**src/rtl/tlc_light_monitor.sv**
```systemverilog
// tlc_light_monitor: watches a highway/farm traffic-light pair, tracks the
// current phase and its dwell, counts completed light cycles and latches the
// first protocol violation into a sticky fault until clear_fault.
module tlc_light_monitor #(
  parameter int YEL_MIN   = 3,
  parameter int GRN_MIN   = 10,
  parameter int MAX_DWELL = 200   // must be <= 254 so MAX_DWELL+1 fits in dwell
) (
  input  logic       clk,
  input  logic       rst_n,
  input  logic       ena,
  input  logic [2:0] light_highway,
  input  logic [2:0] light_farm,
  input  logic       clear_fault,
  output logic [2:0] phase,
  output logic       fault,
  output logic [2:0] fault_code,
  output logic [7:0] dwell,
  output logic       cycle_done,
  output logic [7:0] cycle_cnt
);

  typedef enum logic [2:0] {
    S_SYNC  = 3'd0,
    S_HG_FR = 3'd1,
    S_HY_FR = 3'd2,
    S_HR_FG = 3'd3,
    S_HR_FY = 3'd4,
    S_FAULT = 3'd7
  } state_t;

  localparam logic [2:0] L_G = 3'b001;
  localparam logic [2:0] L_Y = 3'b010;
  localparam logic [2:0] L_R = 3'b100;

  localparam logic [7:0] YEL_MIN_L   = YEL_MIN[7:0];
  localparam logic [7:0] GRN_MIN_L   = GRN_MIN[7:0];
  localparam logic [7:0] MAX_DWELL_L = MAX_DWELL[7:0];

  // Map a lamp pair to the phase it represents; S_SYNC means "not a phase".
  function automatic state_t decode(input logic [2:0] h, input logic [2:0] f);
    state_t s;
    case ({h, f})
      {L_G, L_R}: s = S_HG_FR;
      {L_Y, L_R}: s = S_HY_FR;
      {L_R, L_G}: s = S_HR_FG;
      {L_R, L_Y}: s = S_HR_FY;
      default:    s = S_SYNC;
    endcase
    return s;
  endfunction

  // The single legal successor of each phase.
  function automatic state_t next_of(input state_t s);
    state_t n;
    case (s)
      S_HG_FR: n = S_HY_FR;
      S_HY_FR: n = S_HR_FG;
      S_HR_FG: n = S_HR_FY;
      S_HR_FY: n = S_HG_FR;
      default: n = S_SYNC;
    endcase
    return n;
  endfunction

  state_t     state_q, state_d;
  logic [2:0] fault_code_q, fault_code_d;
  logic [7:0] dwell_q, dwell_d;
  logic       cycle_done_q, cycle_done_d;
  logic [7:0] cycle_cnt_q, cycle_cnt_d;
  // Set while in the partial phase entered from SYNC; suppresses min-dwell checks.
  logic       first_q, first_d;

  state_t     dec, nxt;
  logic [2:0] fcode;

  // Fault detection for phase states; earlier branches are lower codes and win.
  always_comb begin
    dec   = decode(light_highway, light_farm);
    nxt   = next_of(state_q);
    fcode = 3'd0;
    if (!$onehot(light_highway) || !$onehot(light_farm))
      fcode = 3'd1;
    else if (light_highway != L_R && light_farm != L_R)
      fcode = 3'd2;
    else if (dec != S_SYNC && dec != state_q && dec != nxt)
      fcode = 3'd3;
    else if (dec == nxt && !first_q && (state_q == S_HY_FR || state_q == S_HR_FY)
             && dwell_q < YEL_MIN_L)
      fcode = 3'd4;
    else if (dec == nxt && !first_q && state_q == S_HR_FG && dwell_q < GRN_MIN_L)
      fcode = 3'd5;
    else if (dec != nxt && state_q != S_HG_FR && dwell_q == MAX_DWELL_L)
      fcode = 3'd6;
  end

  // Next-state, dwell, cycle accounting; everything holds when ena is low.
  always_comb begin
    state_d      = state_q;
    fault_code_d = fault_code_q;
    dwell_d      = dwell_q;
    cycle_done_d = 1'b0;
    cycle_cnt_d  = cycle_cnt_q;
    first_d      = first_q;
    if (ena) begin
      case (state_q)
        S_SYNC: begin
          if (dec != S_SYNC) begin
            state_d = dec;
            dwell_d = 8'd1;
            first_d = 1'b1;
          end
        end
        S_FAULT: begin
          if (clear_fault) begin
            state_d      = S_SYNC;
            fault_code_d = 3'd0;
            dwell_d      = 8'd0;
          end
        end
        S_HG_FR, S_HY_FR, S_HR_FG, S_HR_FY: begin
          if (fcode != 3'd0) begin
            state_d      = S_FAULT;
            fault_code_d = fcode;
          end else if (dec == nxt) begin
            state_d = nxt;
            dwell_d = 8'd1;
            first_d = 1'b0;
            if (state_q == S_HR_FY) begin
              cycle_done_d = 1'b1;
              cycle_cnt_d  = cycle_cnt_q + 8'd1;
            end
          end else if (dwell_q != 8'hFF) begin
            // Same phase (or an all-red gap): keep counting, saturating.
            dwell_d = dwell_q + 8'd1;
          end
        end
        default: state_d = S_SYNC;
      endcase
    end
  end

  // State register with asynchronous reset to a blank SYNC monitor.
  always_ff @(posedge clk or negedge rst_n) begin
    if (!rst_n) begin
      state_q      <= S_SYNC;
      fault_code_q <= 3'd0;
      dwell_q      <= 8'd0;
      cycle_done_q <= 1'b0;
      cycle_cnt_q  <= 8'd0;
      first_q      <= 1'b0;
    end else begin
      state_q      <= state_d;
      fault_code_q <= fault_code_d;
      dwell_q      <= dwell_d;
      cycle_done_q <= cycle_done_d;
      cycle_cnt_q  <= cycle_cnt_d;
      first_q      <= first_d;
    end
  end

  assign phase      = state_q;
  assign fault      = (state_q == S_FAULT);
  assign fault_code = fault_code_q;
  assign dwell      = dwell_q;
  assign cycle_done = cycle_done_q;
  assign cycle_cnt  = cycle_cnt_q;

endmodule

```
**config.mk**
```make
export PLATFORM = asap7
export DESIGN_NAME = tlc_light_monitor
export DESIGN_NICKNAME = d
export VERILOG_FILES = /design/src/rtl/tlc_light_monitor.sv
export SDC_FILE = /design/constraint.sdc
export NUM_CORES = 1
export LEC_CHECK = 0
export ABC_AREA = 1
export BUFFER_PORTS_ARGS = -buffer_cell BUFx3_ASAP7_75t_R
export CAP_MARGIN = 10
export CORE_MARGIN = 3
export CORE_UTILIZATION = 59
export CORNER = BC
export DETAILED_ROUTE_END_ITERATION = 7
export GPL_TIMING_DRIVEN = 0
export PLACE_DENSITY = 0.82
export SLEW_MARGIN = 20
export SYNTH_ARGS = -nofsm -noshare
export SYNTH_HDL_FRONTEND = slang
export SYNTH_SLANG_ARGS = --single-unit
```
**constraint.sdc**
```tcl
# times in ps, capacitances in fF
create_clock -name clk -period 370 [get_ports clk]
set_input_delay 74 -clock clk [delete_from_list [all_inputs] [get_ports clk]]
set_output_delay 74 -clock clk [all_outputs]
set_load 10 [all_outputs]
```
==> results of run 1 <==
stage by stage:
step	worst slack (ps)	utilization, %
floorplan	63.0	-
global placement	36.4	71.1
detailed placement	34.9	71.1
CTS	70.8	71.4
global route	58.7	71.4
finish	69.9	71.4
worst register-to-register path: cells and delay by family (launching register included):
kind,cells,stage delay [ps]
buf+inv,3,38
simple gates,8,129
flops,1,45
compound gates,4,74
layout by cell type, fill, tap and decap left out, types with 13 or more instances in the layout:
cell and count:
AND2x2 13, INVx2 17, OAI21x1 23, AND3x1 14, DFFASRHQNx1 24, NOR2x1 29
NAND2x1 37, NAND3x1 13, TIEHIx1 24, BUFx3 33, INVx1 43, AOI21x1 16
registers in the layout (all words and copies together) (netlist names):
register and flops:
cycle_cnt 8, cycle_done 1, dwell 8, fault_code 3, first_q 1, phase 3
metal layers:
layer / vias up / global-route usage, % / share of wire (%) / wire (um)
M7: - / 0 / 0 / 0
M6: 0 / 0 / 0 / 0
M5: 0 / 1.45 / 4.5 / 30
M4: 27 / 0.980 / 5.9 / 39
M3: 92 / 9.16 / 52 / 348
M2: 1338 / 8.90 / 37 / 244
M1: 1045 / - / - / -
power groups by stage:
stage	registers, mW	clock network, mW	logic, mW
final	0.114	0.0394	0.592
after detailed placement	0.117	0	0.594
after CTS	0.115	0.0399	0.595
after floorplan	0.115	0	0.519
after global placement	0.117	0	0.591
after global routing	0.116	0.0425	0.617
area by class of cell:
type                       count  area (sq um)
buffer                         7         0.860
clock buffer                   3         0.219
fill                         353          16.8
inverter                      62          3.03
multi-input combinational    211          23.3
sequential                    24          9.10
tap                           56          1.63
tie                           24          1.05
timing repair buffer          32          2.80
worst paths after layout:
kind	from	end
worst max-delay path	light_highway[2]	dwell[3]
worst min-delay path	rst_n	cycle_cnt[7]
worst max register to register	phase[1]	dwell[3]
worst min register to register	cycle_cnt[3]	cycle_cnt[3]
max in group asynchronous	rst_n	fault_code[0]
min in group clk	cycle_cnt[3]	cycle_cnt[3]
kinds of logic (layout without fill, tap and decap cells):
kind of cell	after synthesis	count (layout)
buf+inv	69	104
compound gates	64	64
xor+xnor	11	11
simple gates	136	136
other cells	1	24
flops	24	24
==> results.md, run 1 <==
- Max cap viols: 0
- Post-DP Area: 41.8 sq um
- Switching Share: 59.4%
- Cell variety after synth: 30
- Pwr dens: 17800 nW/um^2
- Max Buffers Root-to-Sink: 2
- Worst reg2reg path depth: 15
- Seq pwr share: approximately 15%
- CTS tree: done
- Synth top cells by count: INVx1 (43), NAND2x1 (37), NOR2x1 (29)
- Hold/Removal Path Class: in2async
- Synth async-reset ratio: between 90% and 100%
- Dpl hpwl: 569 um
- Ys Warns: 1
- Critical path buffers and inverters: 5
- Area delta synth->final: 15.6%
- Final setup viols: 0
- First-pass GRT wire length: 1110 um
- Ant. Diodes: 0
- # rows: 28
- Vias/cell: around 6.0
- RSZ-0062 raised after global routing: false
- Hold Slack: approximately 37 ps
- Vias in the first global route: 2421
- CTS clk-pin slew, worst paths: roughly 28 ps
- Gr ovfl total: 0
- Setup Fix Bufs, Post-CTS: 0
- Sink Count: 24
- Slowest-stage cell, CP: XOR2x2
- Adder-Cell Fraction of Synth Area: 0%
- Design Power: between 0.7 and 0.8 mW
- Switching pwr: between 0.4 and 0.5 mW
- WL/cell: 1.58 um
- Total GRT Usage: about 4.3%
- Design Area, Final: around 42 sq um
- Die outline height: 13.8 um
- Largest family of logic cells by synthesized area: simple AND/OR/NAND/NOR gates
- Final Cycle Share: 81.1%
- Period minus WS final: 300 ps
- Internal power: 0.302 mW
- Clk root buf: BUFx2
- I/O Buffers: 32
- Post-cts hold buffer count: 0
- XOR/XNOR Fraction of Synth Area: 4.94%
- Top-Level Pins: 34
- Worst path cell trace: BUFx3 > INVx2 > NOR2x2 > NAND2x2 > NOR2x2 > NOR2x2 > XOR2x2 > NAND2x1 > AND2x4 > INVx2 > OA21x2 > BUFx6f > INVx2 > OAI21x1 > NAND2x2
- Combinational power share: 79.4%
- CP Max Fanout: 9
- Crit path required time: 393 ps
- WP depth: 15
- Final nets: 375
- Mean Syn Cell Area: ~0.12 sq um
- Routed wire length: 663 um
- Clock Skews: around 3.3 ps
- Max IR drop VDD: roughly 4.2 mV
- Ys flop type: DFFASRHQNx1
- Initial DRC count: 25
- Routed Antenna Nets: 0
- Max_slew headroom: 82.6%
- Arrival time worst endpoint: 323 ps
- Reg-to-reg slack, setup: 71 ps
- Register area share after synthesis: 25.0%
- DRC: 0
- Initial core utilization: 61.8%
- Worst-Skew Late Latency: 36 ps
- Core box area: about 60 sq um
- Synth top area share: 25.0%
- Largest net degree at the start of global routing: 25
- Final Hold Violating Endpoints: 0
- TritonCTS Buffers: 3
- Kind of critical path: in2reg
- Clk pwr share: 5.3%
- Largest incremental delay on the critical path: 33 ps
- Post-Syn Area: 36.3 sq um
- GPL Wtd Cong: 0.551
- Leak pwr: between 20 and 30 nW
- Post-cts repair resize count: 0
- DR pass1 iterations: 2
- Share of cells above drive strength 1: a little under a third
- Final setup TNS: 0 ps
- Total die area: 192 sq um
- Post-synthesis compound-gate area fraction: 19.1%
- Leading post-synthesis cells by cell area: DFFASRHQNx1 (25%), NAND2x1 (8.9%), OAI21x1 (7.4%), NOR2x1 (7.0%), NAND3x1 (5.7%)
- Die Wd: ~14 um
- Tightest Pin Transition: about 56 ps
- F_max: 3330 MHz
- Top-count cell post-synth: INVx1
- Max-slew violation count: 0
- Final cell count without fillers: about 420
- Dpl cells: 416
- Area share of and/or/nand/nor cells after synthesis: approximately 40%
- CP delay by family, top: simple AND/OR/NAND/NOR gates
- Cell count after synthesis: 305
- CTS HTree Levels: 1
- Setup crit end kind: flop
- Largest area contributor in the netlist: DFFASRHQNx1
- Worst Setup Start Kind: input port
- FF+latch count, synth: 24
- Via Count: approximately 2500
- Status: finished clean
Note: power is estimated with default switching activity, not from simulation.
==> inputs of run 2 (changes only) <==
--- a/config.mk
+++ b/config.mk
@@ -9,11 +9,11 @@
 export BUFFER_PORTS_ARGS = -buffer_cell BUFx3_ASAP7_75t_R
 export CAP_MARGIN = 10
 export CORE_MARGIN = 3
-export CORE_UTILIZATION = 59
+export CORE_UTILIZATION = 54
 export CORNER = BC
 export DETAILED_ROUTE_END_ITERATION = 7
 export GPL_TIMING_DRIVEN = 0
-export PLACE_DENSITY = 0.82
+export PLACE_DENSITY = 0.79
 export SLEW_MARGIN = 20
 export SYNTH_ARGS = -nofsm -noshare
 export SYNTH_HDL_FRONTEND = slang
==> constraint.sdc (replaced) <==
# times in ps, capacitances in fF
create_clock -name clk -period 270 [get_ports clk]
set_input_delay 54 -clock clk [delete_from_list [all_inputs] [get_ports clk]]
set_output_delay 54 -clock clk [all_outputs]
set_load 10 [all_outputs]
==> run 2 against run 1 <==
  * The run now ends with negative setup slack unresolved
  * Global-route usage increased by 0.13 points
  * Cell area increased by 7.0%
  * Power increased by 59%
  * Register-to-register slack got worse by 81 ps
  * Core utilization decreased by 1.0 points
  * Via count increased by 6.7%
  * Routed wire length increased by 8.7%
  * Critical path type is now reg2reg
==> results.md, run 2 (same netlist as run 1, synthesis figures left out) <==
- Ant. Diodes: 0 (unchanged)
- Reg-to-reg slack, setup: -10 ps (-81 ps)
- Violated checks: negative setup slack
- Vias in the first global route: 2526 (+4.3%)
- Top-Level Pins: 34 (unchanged)
- Final WS setup: -10.3 ps (-80.2 ps)
- Most frequent cells in the layout: BUFx3 (57), INVx1 (41), NAND2x1 (37)
- Die Wd: 14.2 um (+2.6%)
- R2R Path Start: phase[1]
- Post-DP Area: 42.0 sq um (+0.59%)
- Sink Count: 24 (unchanged)
- Dpl ws: -47.2 ps (-82.1 ps)
- Core box area: 63.8 sq um (+8.6%)
- Final nets: 400 (+6.7%)
- Final setup viols: 22 (+22)
- Design Power: 1.19 mW (+59%)
- Die outline height: 14.2 um (+2.6%)
- Pwr dens: 26400 nW/um^2 (+49%)
- Area delta synth->final: 23.7%
- First-pass GRT wire length: 1170 um (+5.9%)
- Dpl hpwl: 580 um (+1.9%)
- Post-cts hold buffer count: 0 (unchanged)
- Gr ovfl total: 0 (unchanged)
- CTS tree: done
- M4 WL: 55 um (+41%)
- Final Hold Violating Endpoints: 0 (unchanged)
- F_max: 3570 MHz
- WL/cell: 1.61 um (+1.9%)
- Period minus WS final: roughly 280 ps
- Seq. cell area: 9.10 sq um (unchanged)
- # rows: 29 (+3.6%)
- Critical path's most frequent cell: NAND2x2
- Crit path required time: 294 ps (-98 ps)
- Initial core utilization: 56.9% (-4.9 points)
- Hold/Removal Path Class: in2async
- CTS HTree Levels: 1 (unchanged)
- Max IR drop VDD: 7.30 mV (+75%)
- GPL Wtd Cong: 0.545 (-1.1%)
- RSZ-0062 raised after global routing: true
- Vias/cell: 5.97 (about the same)
- TritonCTS Buffers: 3 (unchanged)
- Largest net degree at the start of global routing: 25 (unchanged)
- CP Max Fanout: 8 (-1)
- Final cell count without fillers: 447 (+6.7%)
- Design Area, Final: 44.9 sq um (+7.0%)
- Slowest-stage cell, CP: DFFASRHQNx1
- Worst reg2reg path depth: 13 (-2)
- Most common cell after layout, fill and taps aside: BUFx3
- Setup crit end kind: flop
- Initial DRC count: 34 (+36%)
- Max_slew headroom: 82.7% (+0.098 points)
- Final Cycle Share: 104%
- Worst Setup Start Kind: flop
- Max Buffers Root-to-Sink: 2 (unchanged)
- DRC: 0 (unchanged)
- Hold Slack: 16.0 ps (-21.5 ps)
- Reg2reg end: dwell[1]
- Total die area: 202 sq um (+5.2%)
- Clk root buf: BUFx2
- Status: finished with violations
- DR WL M3: 373 um (+7.2%)
- I/O Buffers: 32 (unchanged)
- CTS clk-pin slew, worst paths: 32 ps (+4 ps)
- Routed Antenna Nets: 0 (unchanged)
- Via Count: 2670 (+6.7%)
- Multi-input combinational cell area: 23.4 sq um (+0.50%)
- Leak pwr: 27.8 nW (+11%)
- Worst path cell trace: BUFx6f > BUFx6f > AOI21x1 > AOI21x1 > XOR2x2 > NAND3x2 > NOR2x2 > INVx2 > NAND2x2 > OAI21x1 > NAND2x2 > OAI21x1 > NAND2x2
- Share of cells above drive strength 1: 37.3% (+5.6 points)
- Largest incremental delay on the critical path: 47 ps (+14 ps)
- M2 WL: 259 um (+6.1%)
- Worst-Skew Late Latency: 37 ps (+2 ps)
- Total GRT Usage: 4.40% (+0.13 points)
- Filler instances: 369 (+4.5%)
- Kind of critical path: reg2reg
- Arrival time worst endpoint: 304 ps (-18 ps)
- DR pass1 iterations: 3 (+1)
- Max-slew violation count: 0 (unchanged)
- Dpl cells: 418 (+0.48%)
- Tightest Pin Transition: 55.5 ps (-0.314 ps)
- Max cap viols: 0 (unchanged)
- Routed wire length: 721 um (+8.7%)
- Clock Skews: 3.84 ps (+0.588 ps)
## run 2: cell count changes in the layout (fill, tap and decap cells not counted), moves of 2 or more
cell    change
BUFx3      +24
NOR2x2      +2
INVx1       -2
INVx5       +2
NOR2x1      -2
BUFx6f      +2
## run 2: metal layers
layer  GRT usage (%)  up-vias  part of all wire, %
M2              9.17     1436                   36
M7                 0        -                    0
M6                 0        0                    0
M4              1.07       27                  7.6
M5              1.47        2                  4.7
M1                 -     1094                    -
M3              9.41      111                   52
## run 2: repair_timing
item / in CTS / in global routing
endpoints found under the setup margin: 23 / 24
hold endpoints to repair: 0 / 0
cloned: 1 / 0
pin swaps: 16 / 15
setup buffers: 16 / 8
gates resized for setup: 10 / 4
## run 2: how the worst max path moves through the flow
stage | end | depth (start not counted) | start
2_1_floorplan | dwell[3] | 14 | light_highway[0]
3_3_place_gp | dwell[3] | 15 | light_highway[2]
3_5_place_dp | dwell[3] | 15 | light_highway[2]
6_report | dwell[1] | 13 | phase[1]
5_1_grt | cycle_cnt[1] | 16 | phase[1]
4_1_cts | dwell[3] | 15 | phase[1]
## run 2: layout make-up
class | instances | area share (%)
buffer | 7 | 2.40
clock buffer | 4 | 0.876
inverter | 62 | 7.04
multi-input combinational | 211 | 52.1
sequential | 24 | 20.2
tap | 58 | 3.76
tie | 24 | 2.34
timing repair buffer | 57 | 11.2
## run 2: critical path, delay by kind of cell (launching register included)
family / cells / cell delay, ps
compound gates: 4 / 57
xor+xnor: 1 / 39
buf+inv: 3 / 43
flops: 1 / 47
simple gates: 5 / 74
## run 2: power breakdown
part,total (mW),switching [mW],internal (mW)
Sequential,0.158,0.0229,0.135
Clock,0.0741,0.0422,0.0319
Combinational,0.956,0.586,0.370
## run 2: metrics by stage
step	util, %	setup TNS [ps]
4_1_cts	69.1	-162
6_report	70.4	-142
3_3_place_gp	65.8	-813
5_1_grt	70.4	-360
3_5_place_dp	65.8	-847
2_1_floorplan	-	-125
==> inputs of run 3 (changes only) <==
--- a/config.mk
+++ b/config.mk
@@ -9,11 +9,11 @@
 export BUFFER_PORTS_ARGS = -buffer_cell BUFx3_ASAP7_75t_R
 export CAP_MARGIN = 10
 export CORE_MARGIN = 3
-export CORE_UTILIZATION = 54
+export CORE_UTILIZATION = 50
 export CORNER = BC
 export DETAILED_ROUTE_END_ITERATION = 7
 export GPL_TIMING_DRIVEN = 0
-export PLACE_DENSITY = 0.79
+export PLACE_DENSITY = 0.74
 export SLEW_MARGIN = 20
 export SYNTH_ARGS = -nofsm -noshare
 export SYNTH_HDL_FRONTEND = slang
==> run 3 against run 2 <==
  * The run still ends with negative setup slack unresolved
  * Clock power fell by 0.9%
  * Register-to-register slack is essentially flat
  * Routed wire length is 4.6% higher
  * Die area grew 4.6%
  * Cell area rose by 1.5%
  * Critical path type unchanged
  * Largest cell class unchanged
==> results.md, run 3 (same netlist as run 1, synthesis figures left out) <==
- Area delta synth->final: 25.6%
- Final setup viols: 22 (unchanged)
- DR pass1 iterations: 2 (-1)
- Gr ovfl total: 0 (unchanged)
- Violated checks: negative setup slack
- Most common cell after layout, fill and taps aside: BUFx3
- Status: finished with violations
- Design Area, Final: 45.6 sq um (+1.5%)
- RSZ-0062 raised after global routing: true
- Worst-Skew Late Latency: 37 ps (about the same)
- Finished Core Util: 66.4% (-3.9 points)
- Total die area: 211 sq um (+4.6%)
- Max cap viols: 0 (unchanged)
- Routed Antenna Nets: 0 (unchanged)
- Die Wd: 14.5 um (+2.3%)
- # rows: 30 (+3.4%)
- Top-Level Pins: 34 (unchanged)
- Filler instances: 409 (+11%)
- Kind of critical path: reg2reg
- Via Count: 2708 (+1.4%)
- Pwr dens: 26900 nW/um^2 (+1.7%)
- I/O Buffers: 32 (unchanged)
- Vias/cell: 5.96 (-0.14%)
- Period minus WS final: 279 ps (-1.01 ps)
- Max Buffers Root-to-Sink: 2 (unchanged)
- Vias in the first global route: 2570 (+1.7%)
- Share of cells above drive strength 1: 38.3% (+1.0 points)
- Final Hold Violating Endpoints: 0 (unchanged)
- WL/cell: 1.66 um (+3.0%)
- Routed wire length: 754 um (+4.6%)
- Ant. Diodes: 0 (unchanged)
- Crit path required time: 296 ps (+2 ps)
- Worst Setup Start Kind: flop
- Final nets: 405 (+1.3%)
- Hold/Removal Path Class: in2async
- Total GRT Usage: 4.35% (-0.052 points)
- Die outline height: 14.5 um (+2.3%)
- Clk root buf: BUFx2
- Largest net degree at the start of global routing: 25 (unchanged)
- Clock Skews: 3.62 ps (-0.222 ps)
- Final Cycle Share: 103% (-0.37 points)
- TritonCTS Buffers: 3 (unchanged)
- Final WS setup: -9.28 ps (+1.01 ps)
- Sink Count: 24 (unchanged)
- Most frequent cells in the layout: BUFx3 (59), INVx1 (41), NAND2x1 (37)
- Max-slew violation count: 0 (unchanged)
- Tightest Pin Transition: 58.2 ps (+2.68 ps)
- CP Max Fanout: 6 (-2)
- Core box area: 68.7 sq um (+7.6%)
- Max IR drop VDD: 6.88 mV (-5.6%)
- Leak pwr: 28.3 nW (+1.5%)
- Initial core utilization: 52.9% (-4.0 points)
- Post-DP Area: 42.1 sq um (+0.14%)
- Setup crit end kind: flop
- GPL Wtd Cong: 0.543 (-0.31%)
- Arrival time worst endpoint: 305 ps (about the same)
- Initial DRC count: 19 (-44%)
- Dpl hpwl: 596 um (+2.7%)
- DRC: 0 (unchanged)
- Post-cts hold buffer count: 0 (unchanged)
- Final setup TNS: -146 ps (-3.78 ps)
- Hold Slack: 16.8 ps (+0.798 ps)
- Max_slew headroom: 81.8% (-0.84 points)
- First-pass GRT wire length: 1220 um (+3.8%)
- CTS clk-pin slew, worst paths: 31 ps (about the same)
- CTS tree: done
- CTS HTree Levels: 1 (unchanged)
- F_max: 3580 MHz (+0.36%)
## run 3: changes by cell type in the layout (fill, tap and decap cells not counted)
cell / change
BUFx3: +2
BUFx6f: +2
BUFx4f: +1
INVx4: +1
INVx5: -1
NOR2x1: -1
NOR2x2: +1
## run 3: worst max-delay path, stage by stage, from the launching register on
cell	delay (ps)
DFFASRHQNx1	46
BUFx6f	20
BUFx3	17
AOI21x1	12
AOI21x1	15
XOR2x2	32
BUFx3	18
AOI21x1	10
AOI21x1	9
NAND2x1	17
OAI21x1	16
BUFx6f	18
AOI21x1	16
NAND2x1	9
NAND2x1	8
## run 3: power breakdown
part	internal [mW]	switching [mW]
sequential	0.135	0.0223
clock	0.0319	0.0415
combinational	0.396	0.599
total	0.563	0.663
## run 3: metrics by stage
step	worst slack, ps	instances	power, mW
final	-9.28	454	1.23
after global routing	-20.1	454	1.27
after CTS	-8.66	445	1.16
after detailed placement	-51.5	420	0.978
after global placement	-47.5	420	0.974
after floorplan	-13.6	328	0.871
## run 3: repair_timing
item                                    CTS  global route
pin swaps                                17             8
setup buffers                            20             9
endpoints found under the setup margin   23            24
resized for setup                        12             3
endpoints found under the hold margin     0             0
gates cloned                              1             0
## run 3: final cells by class
cell class                 instances  area (sq um)  area share (%)
tie                               24          1.05            2.30
tap                               60          1.75            3.84
sequential                        24          9.10            19.9
clock buffer                       4         0.394           0.863
inverter                          62          3.15            6.90
multi-input combinational        211          23.5            51.5
buffer                             7          1.08            2.36
timing repair buffer              62          5.63            12.3
## run 3: layer usage
layer  vias up  global-route usage [%]  wire length, um  part of all wire, %
M1        1105                       -                -                    -
M2        1466                    9.24              272                   36
M3         115                    9.56              405                   54
M4          22                   0.800               54                  7.2
M5           0                    1.15               21                  2.8
M6           0                       0                0                    0
M7           -                       0                0                    0
## run 3: worst paths after layout
kind	start	end	slack [ps]	cells after the start
worst min-delay path	rst_n	dwell[5]	17	1
min in group clk	cycle_cnt[3]	cycle_cnt[3]	40	1
worst min register to register	cycle_cnt[3]	cycle_cnt[3]	40	1
worst max-delay path	phase[1]	fault_code[2]	-9	14
worst max register to register	phase[1]	fault_code[2]	-9	14
max in group asynchronous	rst_n	fault_code[1]	236	1
